**src/rtl/ram_arb_pkg.sv**
```systemverilog
// rtl/ram_arb_pkg.sv - shared types for the CPU/DMA RAM arbiter
package ram_arb_pkg;

    typedef enum logic [1:0] {
        IDLE   = 2'd0,
        SETUP  = 2'd1,
        ACCESS = 2'd2,
        DONE   = 2'd3
    } state_t;

    typedef enum logic {
        OWN_CPU = 1'b0,
        OWN_DMA = 1'b1
    } owner_t;

endpackage

```
**src/rtl/ram_arbiter_arb_rr2.sv**
```systemverilog
// rtl/ram_arbiter_arb_rr2.sv - two-way round-robin grant decision
module arb_rr2
    import ram_arb_pkg::*;
(
    input  logic   c_req,
    input  logic   d_req,
    input  owner_t last_owner,
    output logic   grant_valid,
    output owner_t grant_owner
);

    always_comb begin
        grant_valid = c_req | d_req;
        grant_owner = OWN_CPU;
        // On conflict the port that did not win last time goes first
        if (c_req && d_req) begin
            grant_owner = (last_owner == OWN_CPU) ? OWN_DMA : OWN_CPU;
        end else if (d_req) begin
            grant_owner = OWN_DMA;
        end
    end

endmodule

```
**src/rtl/ram_arbiter.sv**
```systemverilog
// rtl/ram_arbiter.sv - shares the single-port strobed RAM between CPU and DMA ports
module ram_arbiter
    import ram_arb_pkg::*;
#(
    parameter int WORD_W = 8,
    parameter int ADDR_W = 5
) (
    input  logic              clock,
    input  logic              n_reset,
    input  logic              c_req,
    input  logic              c_we,
    input  logic [ADDR_W-1:0] c_addr,
    input  logic [WORD_W-1:0] c_wdata,
    output logic              c_ack,
    input  logic              d_req,
    input  logic              d_we,
    input  logic [ADDR_W-1:0] d_addr,
    input  logic [WORD_W-1:0] d_wdata,
    output logic              d_ack,
    output logic [WORD_W-1:0] rdata,
    output logic              owner,
    output logic [ADDR_W-1:0] ram_addr,
    output logic [WORD_W-1:0] ram_dout,
    output logic              ram_drive,
    input  logic [WORD_W-1:0] ram_din,
    output logic              RAM_NCE,
    output logic              RAM_NOE,
    output logic              RAM_NWE
);

    state_t            r_state;
    state_t            w_next;
    owner_t            r_owner;
    owner_t            r_last_owner;
    owner_t            w_grant_owner;
    logic              w_grant_valid;
    logic              r_we;
    logic [ADDR_W-1:0] r_addr;
    logic [WORD_W-1:0] r_wdata;
    logic [WORD_W-1:0] r_rdata;

    arb_rr2 u_arb (
        .c_req       (c_req),
        .d_req       (d_req),
        .last_owner  (r_last_owner),
        .grant_valid (w_grant_valid),
        .grant_owner (w_grant_owner)
    );

    always_ff @(posedge clock or negedge n_reset) begin
        if (!n_reset) begin
            r_state      <= IDLE;
            r_owner      <= OWN_CPU;
            r_last_owner <= OWN_DMA;
            r_we         <= 1'b0;
            r_addr       <= '0;
            r_wdata      <= '0;
            r_rdata      <= '0;
        end else begin
            r_state <= w_next;
            if (r_state == IDLE && w_grant_valid) begin
                r_owner <= w_grant_owner;
                if (w_grant_owner == OWN_DMA) begin
                    r_we    <= d_we;
                    r_addr  <= d_addr;
                    r_wdata <= d_wdata;
                end else begin
                    r_we    <= c_we;
                    r_addr  <= c_addr;
                    r_wdata <= c_wdata;
                end
            end
            if (r_state == ACCESS && !r_we) begin
                r_rdata <= ram_din;
            end
            if (r_state == DONE) begin
                r_last_owner <= r_owner;
            end
        end
    end

    // Strobes decode straight from the state register so reset lifts them without a clock
    always_comb begin
        w_next    = r_state;
        RAM_NCE   = 1'b1;
        RAM_NOE   = 1'b1;
        RAM_NWE   = 1'b1;
        ram_drive = 1'b0;
        c_ack     = 1'b0;
        d_ack     = 1'b0;
        case (r_state)
            IDLE: begin
                if (w_grant_valid) begin
                    w_next = SETUP;
                end
            end
            SETUP: begin
                RAM_NCE = 1'b0;
                if (r_we) begin
                    ram_drive = 1'b1;
                end else begin
                    RAM_NOE = 1'b0;
                end
                w_next = ACCESS;
            end
            ACCESS: begin
                RAM_NCE = 1'b0;
                if (r_we) begin
                    RAM_NWE   = 1'b0;
                    ram_drive = 1'b1;
                end else begin
                    RAM_NOE = 1'b0;
                end
                w_next = DONE;
            end
            DONE: begin
                ram_drive = r_we;
                c_ack     = (r_owner == OWN_CPU);
                d_ack     = (r_owner == OWN_DMA);
                w_next    = IDLE;
            end
            default: begin
                w_next = IDLE;
            end
        endcase
    end

    assign owner    = r_owner;
    assign ram_addr = r_addr;
    assign ram_dout = r_wdata;
    assign rdata    = r_rdata;

endmodule

```
**config.mk**
```make
export PLATFORM = ihp-sg13g2
export DESIGN_NAME = ram_arbiter
export DESIGN_NICKNAME = d
export VERILOG_FILES = /design/src/rtl/ram_arb_pkg.sv /design/src/rtl/ram_arbiter_arb_rr2.sv /design/src/rtl/ram_arbiter.sv
export SDC_FILE = /design/constraint.sdc
export NUM_CORES = 1
export LEC_CHECK = 0
export ABC_AREA = 0
export BUFFER_PORTS_ARGS = -buffer_cell sg13g2_buf_2
export CORE_MARGIN = 25
export CORE_UTILIZATION = 48
export CTS_BUF_LIST = sg13g2_buf_16
export CTS_CLUSTER_SIZE = 4
export DETAILED_ROUTE_END_ITERATION = 10
export MAX_ROUTING_LAYER = Metal4
export PLACE_DENSITY = 0.81
export RECOVER_POWER = 25
export SYNTH_ARGS = -nofsm -noshare
export SYNTH_HDL_FRONTEND = slang
export SYNTH_SLANG_ARGS = --single-unit
```
**constraint.sdc**
```tcl
create_clock -name clock -period 1 [get_ports clock]
set_input_delay 0 -clock clock [delete_from_list [all_inputs] [get_ports clock]]
set_output_delay 0 -clock clock [all_outputs]
set_load 0.02 [all_outputs]
```
==> results.md, run 1 <==
- Num Clock Sinks: 26
- Average size of a mapped cell: 17.6 µm²
- Worst R2R Start: r_state[1]$_DFFE_PN0P_
- Worst-margin pin slew: 229 ps
- Vias in the first global route: 1343
- Hold Path Origin: c_wdata[2]
- CTS tree: built
- Critical path buffers and inverters: 1
- Hold-fix buffers at CTS: 0
- Die area: 14600 µm²
- Design area: 3330 µm²
- DPL Wire Length: 5220 µm
- R2R setup slack: 90 ps
- Max Clock Skew: 2.06 ps
- # nets final: 262
- Final Hold Fails: 0
- Maxcap violations: 0
- DRT iter0 DRCs: 83
- Leakage: 112 nW
- Largest net degree at the start of global routing: 9
- Multi-input logic area: 947 µm²
- Cts bufs inserted: 5
- Critical path type: register to register
- Sum of negative setup slack: 0 ps
- Root buf cell: buf_16
- Global-route wire length before repair: 9500 µm
- Number of library cell types mapped by synthesis: 23
- Final period utilization: 91.4%
- Final Wtd Congestion: 0.710
- Fmax: 1.09 GHz
- HP Class: input port to register
- Syn Inst Count: 137
- Worst-path clk slew: 20 ps
- Power density over cell area: 1510 nW/µm²
- Vias/cell: 5.76
- Combinational Power Share: 34.2%
- CP startpoint: r_state[1]$_DFFE_PN0P_
- Placed cell areas: 3080 µm²
- Tot GR Track Use: 8.67%
- Clock buffer depth: 2
- I/O Pins: 68
- Post-CTS Resized: 0
- Area leader, netlist: dfrbpq_1
- Initial antenna violation count: 0
- Synth warnings: 1
- DIE HEIGHT: 121 µm
- RSZ-0062 raised after global routing: false
- CP startpoint kind: register
- Share of layout cells above drive strength 1: 35.1%
- Clk Latency, worst-skew pair: 140 ps
- Worst path max stage delay: 190 ps
- Num rows: 18
- Psw: 1.44 mW
- Worst Setup End Kind: register
- Register share of total power: 45.5%
- Routed WL per cell: 28.3 µm
- Worst-path fanout max: 8
- Post-route DRC: 0
- Worst IR Drop VDD: 12400 µV
- Synth top area share: 52.8%
- PortBufs: 67
- Power Internal: 3.59 mW
- Fin. max-slew vios: 0
- Setup violators final: 0
- Grt total ovfl: 0
- Pins over their fanout limit: 0
- Power, Total: 5.04 mW
- N_taps: 0
- Outcome: finished clean
- Critical path required time: 1000 ps
- Number of cells on the critical path: 4
- DR vias: 1279
- Net Sw Frac: 28.7%
- Number of synthesized register bits: 26
- Crit-path leading delay family: simple AND/OR/NAND/NOR gates
- Clock Power Share: 20.3%
- H-tree lvl count: 2
- Die W: 121 µm
- Data arrival, critical path: 920 ps
- Minimum clock period: 914 ps
- Core Box Area: 4770 µm²
- Fill cells: 251
- Synthesized net count: 177
- Synth Cell Area: 2410 µm²
- Synth top area cells: dfrbpq_1 (53%), a221oi_1 (8.4%), a22oi_1 (6.3%)
- Slew HR: 90.9%
- Slowest CP cell: dfrbpq_1
- Area Overhead vs Synth: 37.9%
- Crit-path cells: or2_1 -> nand2b_2 -> buf_1 -> a22oi_1
- Initial Util: 50.6%
- Diodes inserted: 0
- Drt total wl: 6290 µm
- First-pass DRT Iterations: 4
- Postcts setup bufs: 0
- FF-to-FF path depth: 4
- Register area share after synthesis: 52.8%
- Seq. cell area: 1270 µm²
- Post-detailed-route count of antenna-violating nets: 0
- Hold depth: 3
power groups by stage:
stage / Sequential, mW / Clock (mW) / Combinational [mW]
2_1_floorplan: 2.53 / 0 / 0.770
3_3_place_gp: 2.28 / 0 / 1.71
3_5_place_dp: 2.30 / 0 / 1.73
4_1_cts: 2.30 / 1.04 / 1.75
5_1_grt: 2.34 / 1.08 / 1.89
6_report: 2.29 / 1.02 / 1.72
tightest hold or removal path: cells and delay by family:
family	cells	cell delay [ps]
compound gates	2	90
buf+inv	1	60
synthesized netlist by cell type:
| master | count |
|---|---|
| mux2_1 | 8 |
| nor2_1 | 3 |
| nand2b_1 | 1 |
| dfrbpq_1 | 26 |
| buf_1 | 5 |
| nor2b_2 | 1 |
| buf_2 | 3 |
| a21oi_1 | 1 |
| and3_1 | 1 |
| xor2_1 | 1 |
| nor3_2 | 1 |
| nand2_1 | 2 |
| o21ai_1 | 14 |
| nand2b_2 | 1 |
| nor3_1 | 1 |
| a221oi_1 | 14 |
| a22oi_1 | 14 |
| buf_4 | 2 |
| nand3b_1 | 1 |
| and2_1 | 15 |
| a21o_1 | 1 |
| inv_1 | 19 |
| or2_1 | 2 |
flip-flops by register name, summed over array words and instances (netlist names):
signal	count
r_last_owner	1
r_we	1
ram_dout	8
rdata	8
ram_addr	5
owner	1
r_state	2
final timing paths:
path                                           end
hold reg to reg            ram_addr[1]$_DFFE_PN0P_
setup / recovery           ram_dout[7]$_DFFE_PN0P_
min in group asynchronous   r_state[1]$_DFFE_PN0P_
max in group asynchronous     rdata[1]$_DFFE_PN0P_
hold / removal             ram_dout[2]$_DFFE_PN0P_
setup reg to reg           ram_dout[7]$_DFFE_PN0P_
logic make-up (layout without fill, tap and decap cells):
| kind of cell | after synthesis | in the layout | synth area share (%) |
|---|---|---|---|
| AOI/OAI and AO/OA | 44 | 44 | 20.9 |
| xor gates and xnor gates | 1 | 1 | 0.602 |
| buffers and inverters | 29 | 114 | 8.13 |
| DFF | 26 | 26 | 52.8 |
| muxes | 8 | 8 | 6.02 |
| and+or+nand+nor | 29 | 29 | 11.5 |
through the flow:
| step | hold WS, ps | setup slack, ps | instances | util [%] |
|---|---|---|---|---|
| 4_1_cts | 28.1 | 48.2 | 222 | 69.7 |
| 3_5_place_dp | 183 | 63.2 | 215 | 64.7 |
| 3_3_place_gp | 181 | 112 | 215 | 64.7 |
| 6_report | 44.0 | 86.1 | 222 | 69.7 |
| 5_1_grt | 38.7 | 26.7 | 222 | 69.7 |
| 2_1_floorplan | 97.0 | 138 | 137 | - |
cell type report:
class | count | share of cell area [%]
Inverter | 19 | 3.11
Clock inverter | 2 | 0.327
Sequential cell | 26 | 38.3
Timing Repair Buffer | 88 | 23.0
Clock buffer | 5 | 6.82
Multi-Input combinational cell | 82 | 28.5
layout by cell type (no fill, tap or decap):
master	count
a21o_1	1
a21oi_1	1
a221oi_1	14
a22oi_1	14
and2_1	15
and3_1	1
buf_1	19
buf_16	5
buf_2	69
dfrbpq_1	26
inv_1	21
mux2_1	8
nand2_1	2
nand2b_2	2
nand3b_1	1
nor2_1	3
nor2b_2	1
nor3_1	1
nor3_2	1
o21ai_1	14
or2_1	2
xor2_1	1
per-layer routing:
layer | GRT usage [%] | vias to the layer above | routed length, µm | part of all wire (%)
Metal1 | - | 681 | - | -
Metal4 | 0 | 0 | 123 | 2.0
Metal5 | - | - | 0 | 0
Metal3 | 9.09 | 27 | 2700 | 43
Metal2 | 16.8 | 571 | 3470 | 55
No activity file was read; power rests on OpenSTA's default activity.
==> run 2, diff against run 1 <==
Settings changed: ABC_AREA 0 to 1, ABC_CLOCK_PERIOD_IN_PS set to 1000, CORE_UTILIZATION 48 to 25, PLACE_DENSITY 0.81 to unset.
==> run 2 against run 1 <==
Against the previous run:
- clock skew down 1.5 ps
- largest cell class unchanged
- register-to-register slack is essentially flat
- critical path depth unchanged
- non-clock buffer count decreased by 5
- largest power group unchanged
- die area rose by 52%
- cell count increased by 18%
- first-iteration DRC count down 43%
- synthesized area up 2.1%
- setup slack gained 3.8 ps
- via count is 0.55% higher
==> results.md, run 2 <==
- Outcome: finished clean
- Number of library cell types mapped by synthesis: 15
- Sum of negative setup slack: 0 ps
- Average size of a mapped cell: 13.8 µm²
- N_taps: 0
- Vias in the first global route: 1438
- Die W: 149 µm
- Largest family of logic cells by synthesized area: simple AND/OR/NAND/NOR gates
- Diodes inserted: 0
- XOR/XNOR share of the synthesized area: 0%
- Data arrival, critical path: 910 ps
- Pins over their fanout limit: 0
- Maxcap violations: 0
- Final Wtd Congestion: 0.667
- Clk Latency, worst-skew pair: 130 ps
- Metal2 wire length: 3000 µm
- H-tree lvl count: 2
- Worst IR Drop VDD: 13000 µV
- Synth Cell Area: 2460 µm²
- Slew HR: 90.0%
- Num Clock Sinks: 26
- PortBufs: 67
- Global-route wire length before repair: 8800 µm
- R2R setup slack: 90 ps
- Fin. max-slew vios: 0
- Number of synthesized register bits: 26
- Most frequent cells in the layout: buf_2 (69), nand2_1 (54), inv_1 (42)
- Root buf cell: buf_16
- Share of layout cells above drive strength 1: 31.4%
- Fin Hold WS: 41.7 ps
- I/O Pins: 68
- Post-detailed-route count of antenna-violating nets: 0
- Fill cells: 643
- Final period utilization: 91.0%
- DPL Wire Length: 5200 µm
- Synth top area share: 51.7%
- DIE HEIGHT: 149 µm
- Core Box Area: 9300 µm²
- Grt total ovfl: 0
- Slowest CP cell: nand3_1
- Initial antenna violation count: 0
- Vias/cell: 4.93
- Commonest non-fill, non-tap cell in the layout: buf_2
- Worst-path clk slew: 20 ps
- Largest net degree at the start of global routing: 9
- Area leader, netlist: dfrbpq_1
- Synth warnings: 1
- Critical path buffers and inverters: 2
- # nets final: 301
- Routed WL per cell: 23.2 µm
- First-pass DRT Iterations: 4
- CTS tree: built
- Worst-path fanout max: 8
- CP startpoint: r_state[0]$_DFFE_PN0P_
- Max Clock Skew: 0.517 ps
- Register area share after synthesis: 51.7%
- Num rows: 25
- HP Class: input port to register
- Worst path max stage delay: 230 ps
- Layout Cells excl Fill: 261
- Crit-path cells: inv_1 -> nand3_1 -> buf_2 -> o21ai_1
- Cts bufs inserted: 5
- Area Overhead vs Synth: 35.4%
- WL Metal3: 3030 µm
- Synthesized net count: 219
- Crit-path leading delay family: buffers and inverters
- Clock buffer depth: 2
- Synth Flop Type: dfrbpq_1
- Leakage: 385 nW
- Fmax: 1.10 GHz
- Critical path type: register to register
- Power density over cell area: 1470 nW/µm²
- Routed wl Metal4: 9 µm
- Tot GR Track Use: 5.19%
- Minimum clock period: 910 ps
- CP startpoint kind: register
- Initial Util: 26.5%
- RSZ-0062 raised after global routing: false
- Post-synthesis compound-gate area fraction: 4.05%
- Worst R2R Start: r_state[0]$_DFFE_PN0P_
- Worst-margin pin slew: 251 ps
- Simple-gate area share of the yosys netlist: 30.1%
- Worst Setup End Kind: register
- Top post-synthesis cells by count: nand2_1 (54), inv_1 (40), nand3_1 (30)
- Final Hold Fails: 0
- Syn Inst Count: 179
- Critical path required time: 1000 ps
- Synth top area cells: dfrbpq_1 (52%), nand2_1 (16%), nand3_1 (11%)
- Drt total wl: 6050 µm
- Post-route DRC: 0
- DRT iter0 DRCs: 47
- Most frequent cell after synthesis: nand2_1
- Hold-fix buffers at CTS: 0
- Setup violators final: 0
- DR vias: 1286
- # placed instances: 254
- Die area: 22300 µm²
- Hold Path Origin: ram_din[7]
- Final Util: 35.8%
- Mux cell area share after synthesis: 0%
- Power, Total: 4.89 mW
- Postcts setup bufs: 0
run 2: per-layer routing:
metal	GRT usage, %	share of wire [%]	vias to the layer above
Metal1	-	-	725
Metal5	-	0	-
Metal3	6.65	50	4
Metal4	0	0.15	0
Metal2	8.48	50	557
run 2: worst min-delay path, delay by kind of cell:
kind	cells	cell delay (ps)
compound gates	1	50
buf+inv	2	90
run 2: metrics by stage:
step	setup WS (ps)	instance area, µm²
floorplan	216	2460
global placement	80.7	3100
detailed placement	73.7	3100
CTS	71.6	3330
global route	3.50	3330
finish	89.9	3330
run 2: repair_timing:
item,4_1_cts,5_1_grt
endpoints found under the hold margin,0,0
setup endpoints to repair,0,5
gates resized for setup,0,1
run 2: path summary, 6_finish.rpt:
| path | cells past startpoint | end |
|---|---|---|
| min | 3 | rdata[7]$_DFFE_PN0P_ |
| max in group asynchronous | 2 | r_last_owner$_DFFE_PN1P_ |
| min in group asynchronous | 1 | ram_addr[0]$_DFFE_PN0P_ |
| max reg2reg | 4 | rdata[5]$_DFFE_PN0P_ |
| min reg2reg | 1 | r_state[0]$_DFFE_PN0P_ |
| max | 4 | rdata[5]$_DFFE_PN0P_ |
run 2: kinds of logic after synthesis:
kind of cell,count (synthesis)
AOI/OAI and AO/OA,11
buffers and inverters,50
DFF,26
and+or+nand+nor,92
run 2: area by class of cell:
cell class | count | area (µm²) | area share, %
clock inverter | 2 | 10.9 | 0.327
sequential | 26 | 1270 | 38.2
inverter | 42 | 236 | 7.08
clock buffer | 5 | 227 | 6.80
timing repair buffer | 83 | 744 | 22.3
multi-input combinational | 103 | 842 | 25.3
run 2: where the power goes:
group | internal, mW | total [mW] | switching (mW)
clock network | 0.734 | 1.03 | 0.299
logic | 0.615 | 1.57 | 0.958
registers | 2.12 | 2.29 | 0.169
total | 3.47 | 4.89 | 1.43
==> run 3, diff against run 2 <==
Settings changed: ABC_AREA 1 to 0.
==> run 3 against run 2 <==
Against the previous run:
- final area increased by 0.87%
- die area decreased by 1.4%
- sequential cell count unchanged
- power increased by 3.6%
- cell count decreased by 13%
- wire length increased by 11%
- setup slack improved by 55 ps
==> results.md, run 3 (synthesis results as in run 1) <==
- Clock buffer depth: 2
- Setup violators final: 0
- Design area: 3360 µm²
- DRT iter0 DRCs: 90
- Metal3 Usage GRT: 6.32%
- Die W: 148 µm
- Routing usage on Metal4: 0%
- Max Clock Skew: 1.39 ps
- Worst Setup End Kind: register
- Post-detailed-route count of antenna-violating nets: 0
- Maxcap violations: 0
- CTS tree: built
- Area Overhead vs Synth: 39.4%
- Tot GR Track Use: 5.74%
- Leakage: 382 nW
- Core Box Area: 9210 µm²
- Critical path required time: 1000 ps
- PortBufs: 67
- Worst-path fanout max: 8
- Most frequent cells in the layout: buf_2 (67), dfrbpq_1 (26), buf_1 (24)
- Post-route DRC: 0
- Fill cells: 618
- Die area: 22000 µm²
- Fin. max-slew vios: 0
- RSZ-0062 raised after global routing: false
- Final Wtd Congestion: 0.664
- Num rows: 25
- Commonest non-fill, non-tap cell in the layout: buf_2
- Root buf cell: buf_16
- Placed cell areas: 3120 µm²
- Minimum clock period: 855 ps
- Final Hold Fails: 0
- Drt total wl: 6730 µm
- H-tree lvl count: 2
- Routed WL per cell: 29.8 µm
- HP Class: input port to register
- Initial antenna violation count: 0
- DR vias: 1252
- Slew HR: 90.9%
- Grt total ovfl: 0
- Final period utilization: 85.5%
- CP startpoint kind: register
- Worst-margin pin slew: 228 ps
- Vias in the first global route: 1357
- Global-route wire length before repair: 9740 µm
- Clk Latency, worst-skew pair: 130 ps
- Num Clock Sinks: 26
- First-pass DRT Iterations: 4
- Most used routing layer: Metal2
- Worst IR Drop VDD: 10000 µV
- Hold-fix buffers at CTS: 0
- Sum of negative setup slack: 0 ps
- Data arrival, critical path: 860 ps
- Share of layout cells above drive strength 1: 33.6%
- Cts bufs inserted: 5
- Worst-path clk slew: 20 ps
- Final Util: 36.5%
- Initial Util: 26.2%
- DIE HEIGHT: 148 µm
- Vias/cell: 5.54
- Critical path type: register to register
- Outcome: finished clean
- N_taps: 0
- Diodes inserted: 0
- Largest net degree at the start of global routing: 9
- Fin Hold WS: 44.3 ps
- Metal2 Resource Use GR: 10.7%
- Power, Total: 5.07 mW
- Power density over cell area: 1510 nW/µm²
- Pins over their fanout limit: 0
- I/O Pins: 68
- DPL Wire Length: 5620 µm
- # nets final: 266
- Fmax: 1.17 GHz
run 3: cell types whose count changed in the layout (fill, tap and decap cells not counted), sizes merged, moves of 9 or more:
cell,previous run,this run
a22oi,0,14
nand2,56,2
a221oi,0,14
nand3,30,0
inv,44,21
and2,0,15
buf,88,97
run 3: worst max-delay path, stage by stage (launching register included):
cell	delay, ps
dfrbpq_1	200
or2_1	150
buf_1	160
a221oi_1	140
a22oi_1	80
run 3: repair_timing:
action	CTS	global route
setup buffers	0	2
endpoints found under the setup margin	0	1
resized for setup	0	0
endpoints found under the hold margin	0	0
run 3: cell type report:
class | instances | area, µm² | area share (%)
Clock buffer | 5 | 227 | 6.75
Sequential cell | 26 | 1270 | 37.9
Timing Repair Buffer | 92 | 806 | 24.0
Inverter | 19 | 103 | 3.08
Clock inverter | 2 | 10.9 | 0.324
Multi-Input combinational cell | 82 | 942 | 28.0
run 3: worst paths after layout:
path / slack [ps] / from / endpoint / depth (start not counted)
min in group asynchronous: 200 / n_reset / ram_dout[4]$_DFFE_PN0P_ / 1
worst max-delay path: 140 / r_state[0]$_DFFE_PN0P_ / ram_dout[1]$_DFFE_PN0P_ / 4
worst min register to register: 290 / ram_addr[4]$_DFFE_PN0P_ / ram_addr[4]$_DFFE_PN0P_ / 2
worst min-delay path: 40 / c_wdata[5] / ram_dout[5]$_DFFE_PN0P_ / 3
max in group asynchronous: 510 / n_reset / rdata[1]$_DFFE_PN0P_ / 2
worst max register to register: 140 / r_state[0]$_DFFE_PN0P_ / ram_dout[1]$_DFFE_PN0P_ / 4
run 3: layer usage:
| layer | vias to the layer above | wire (µm) |
|---|---|---|
| Metal5 | - | 0 |
| Metal2 | 559 | 3750 |
| Metal3 | 4 | 2960 |
| Metal1 | 689 | - |
| Metal4 | 0 | 15 |
run 3: report_power, final:
part | switching (mW) | internal [mW] | total (mW)
logic | 0.985 | 0.759 | 1.74
clock network | 0.299 | 0.734 | 1.03
registers | 0.177 | 2.11 | 2.29
run 3: metrics by stage:
| stage | worst slack [ps] | cells |
|---|---|---|
| floorplan | 138 | 137 |
| global placement | 136 | 217 |
| detailed placement | 68.5 | 217 |
| CTS | 69.2 | 224 |
| global route | 81.1 | 226 |
| finish | 145 | 226 |
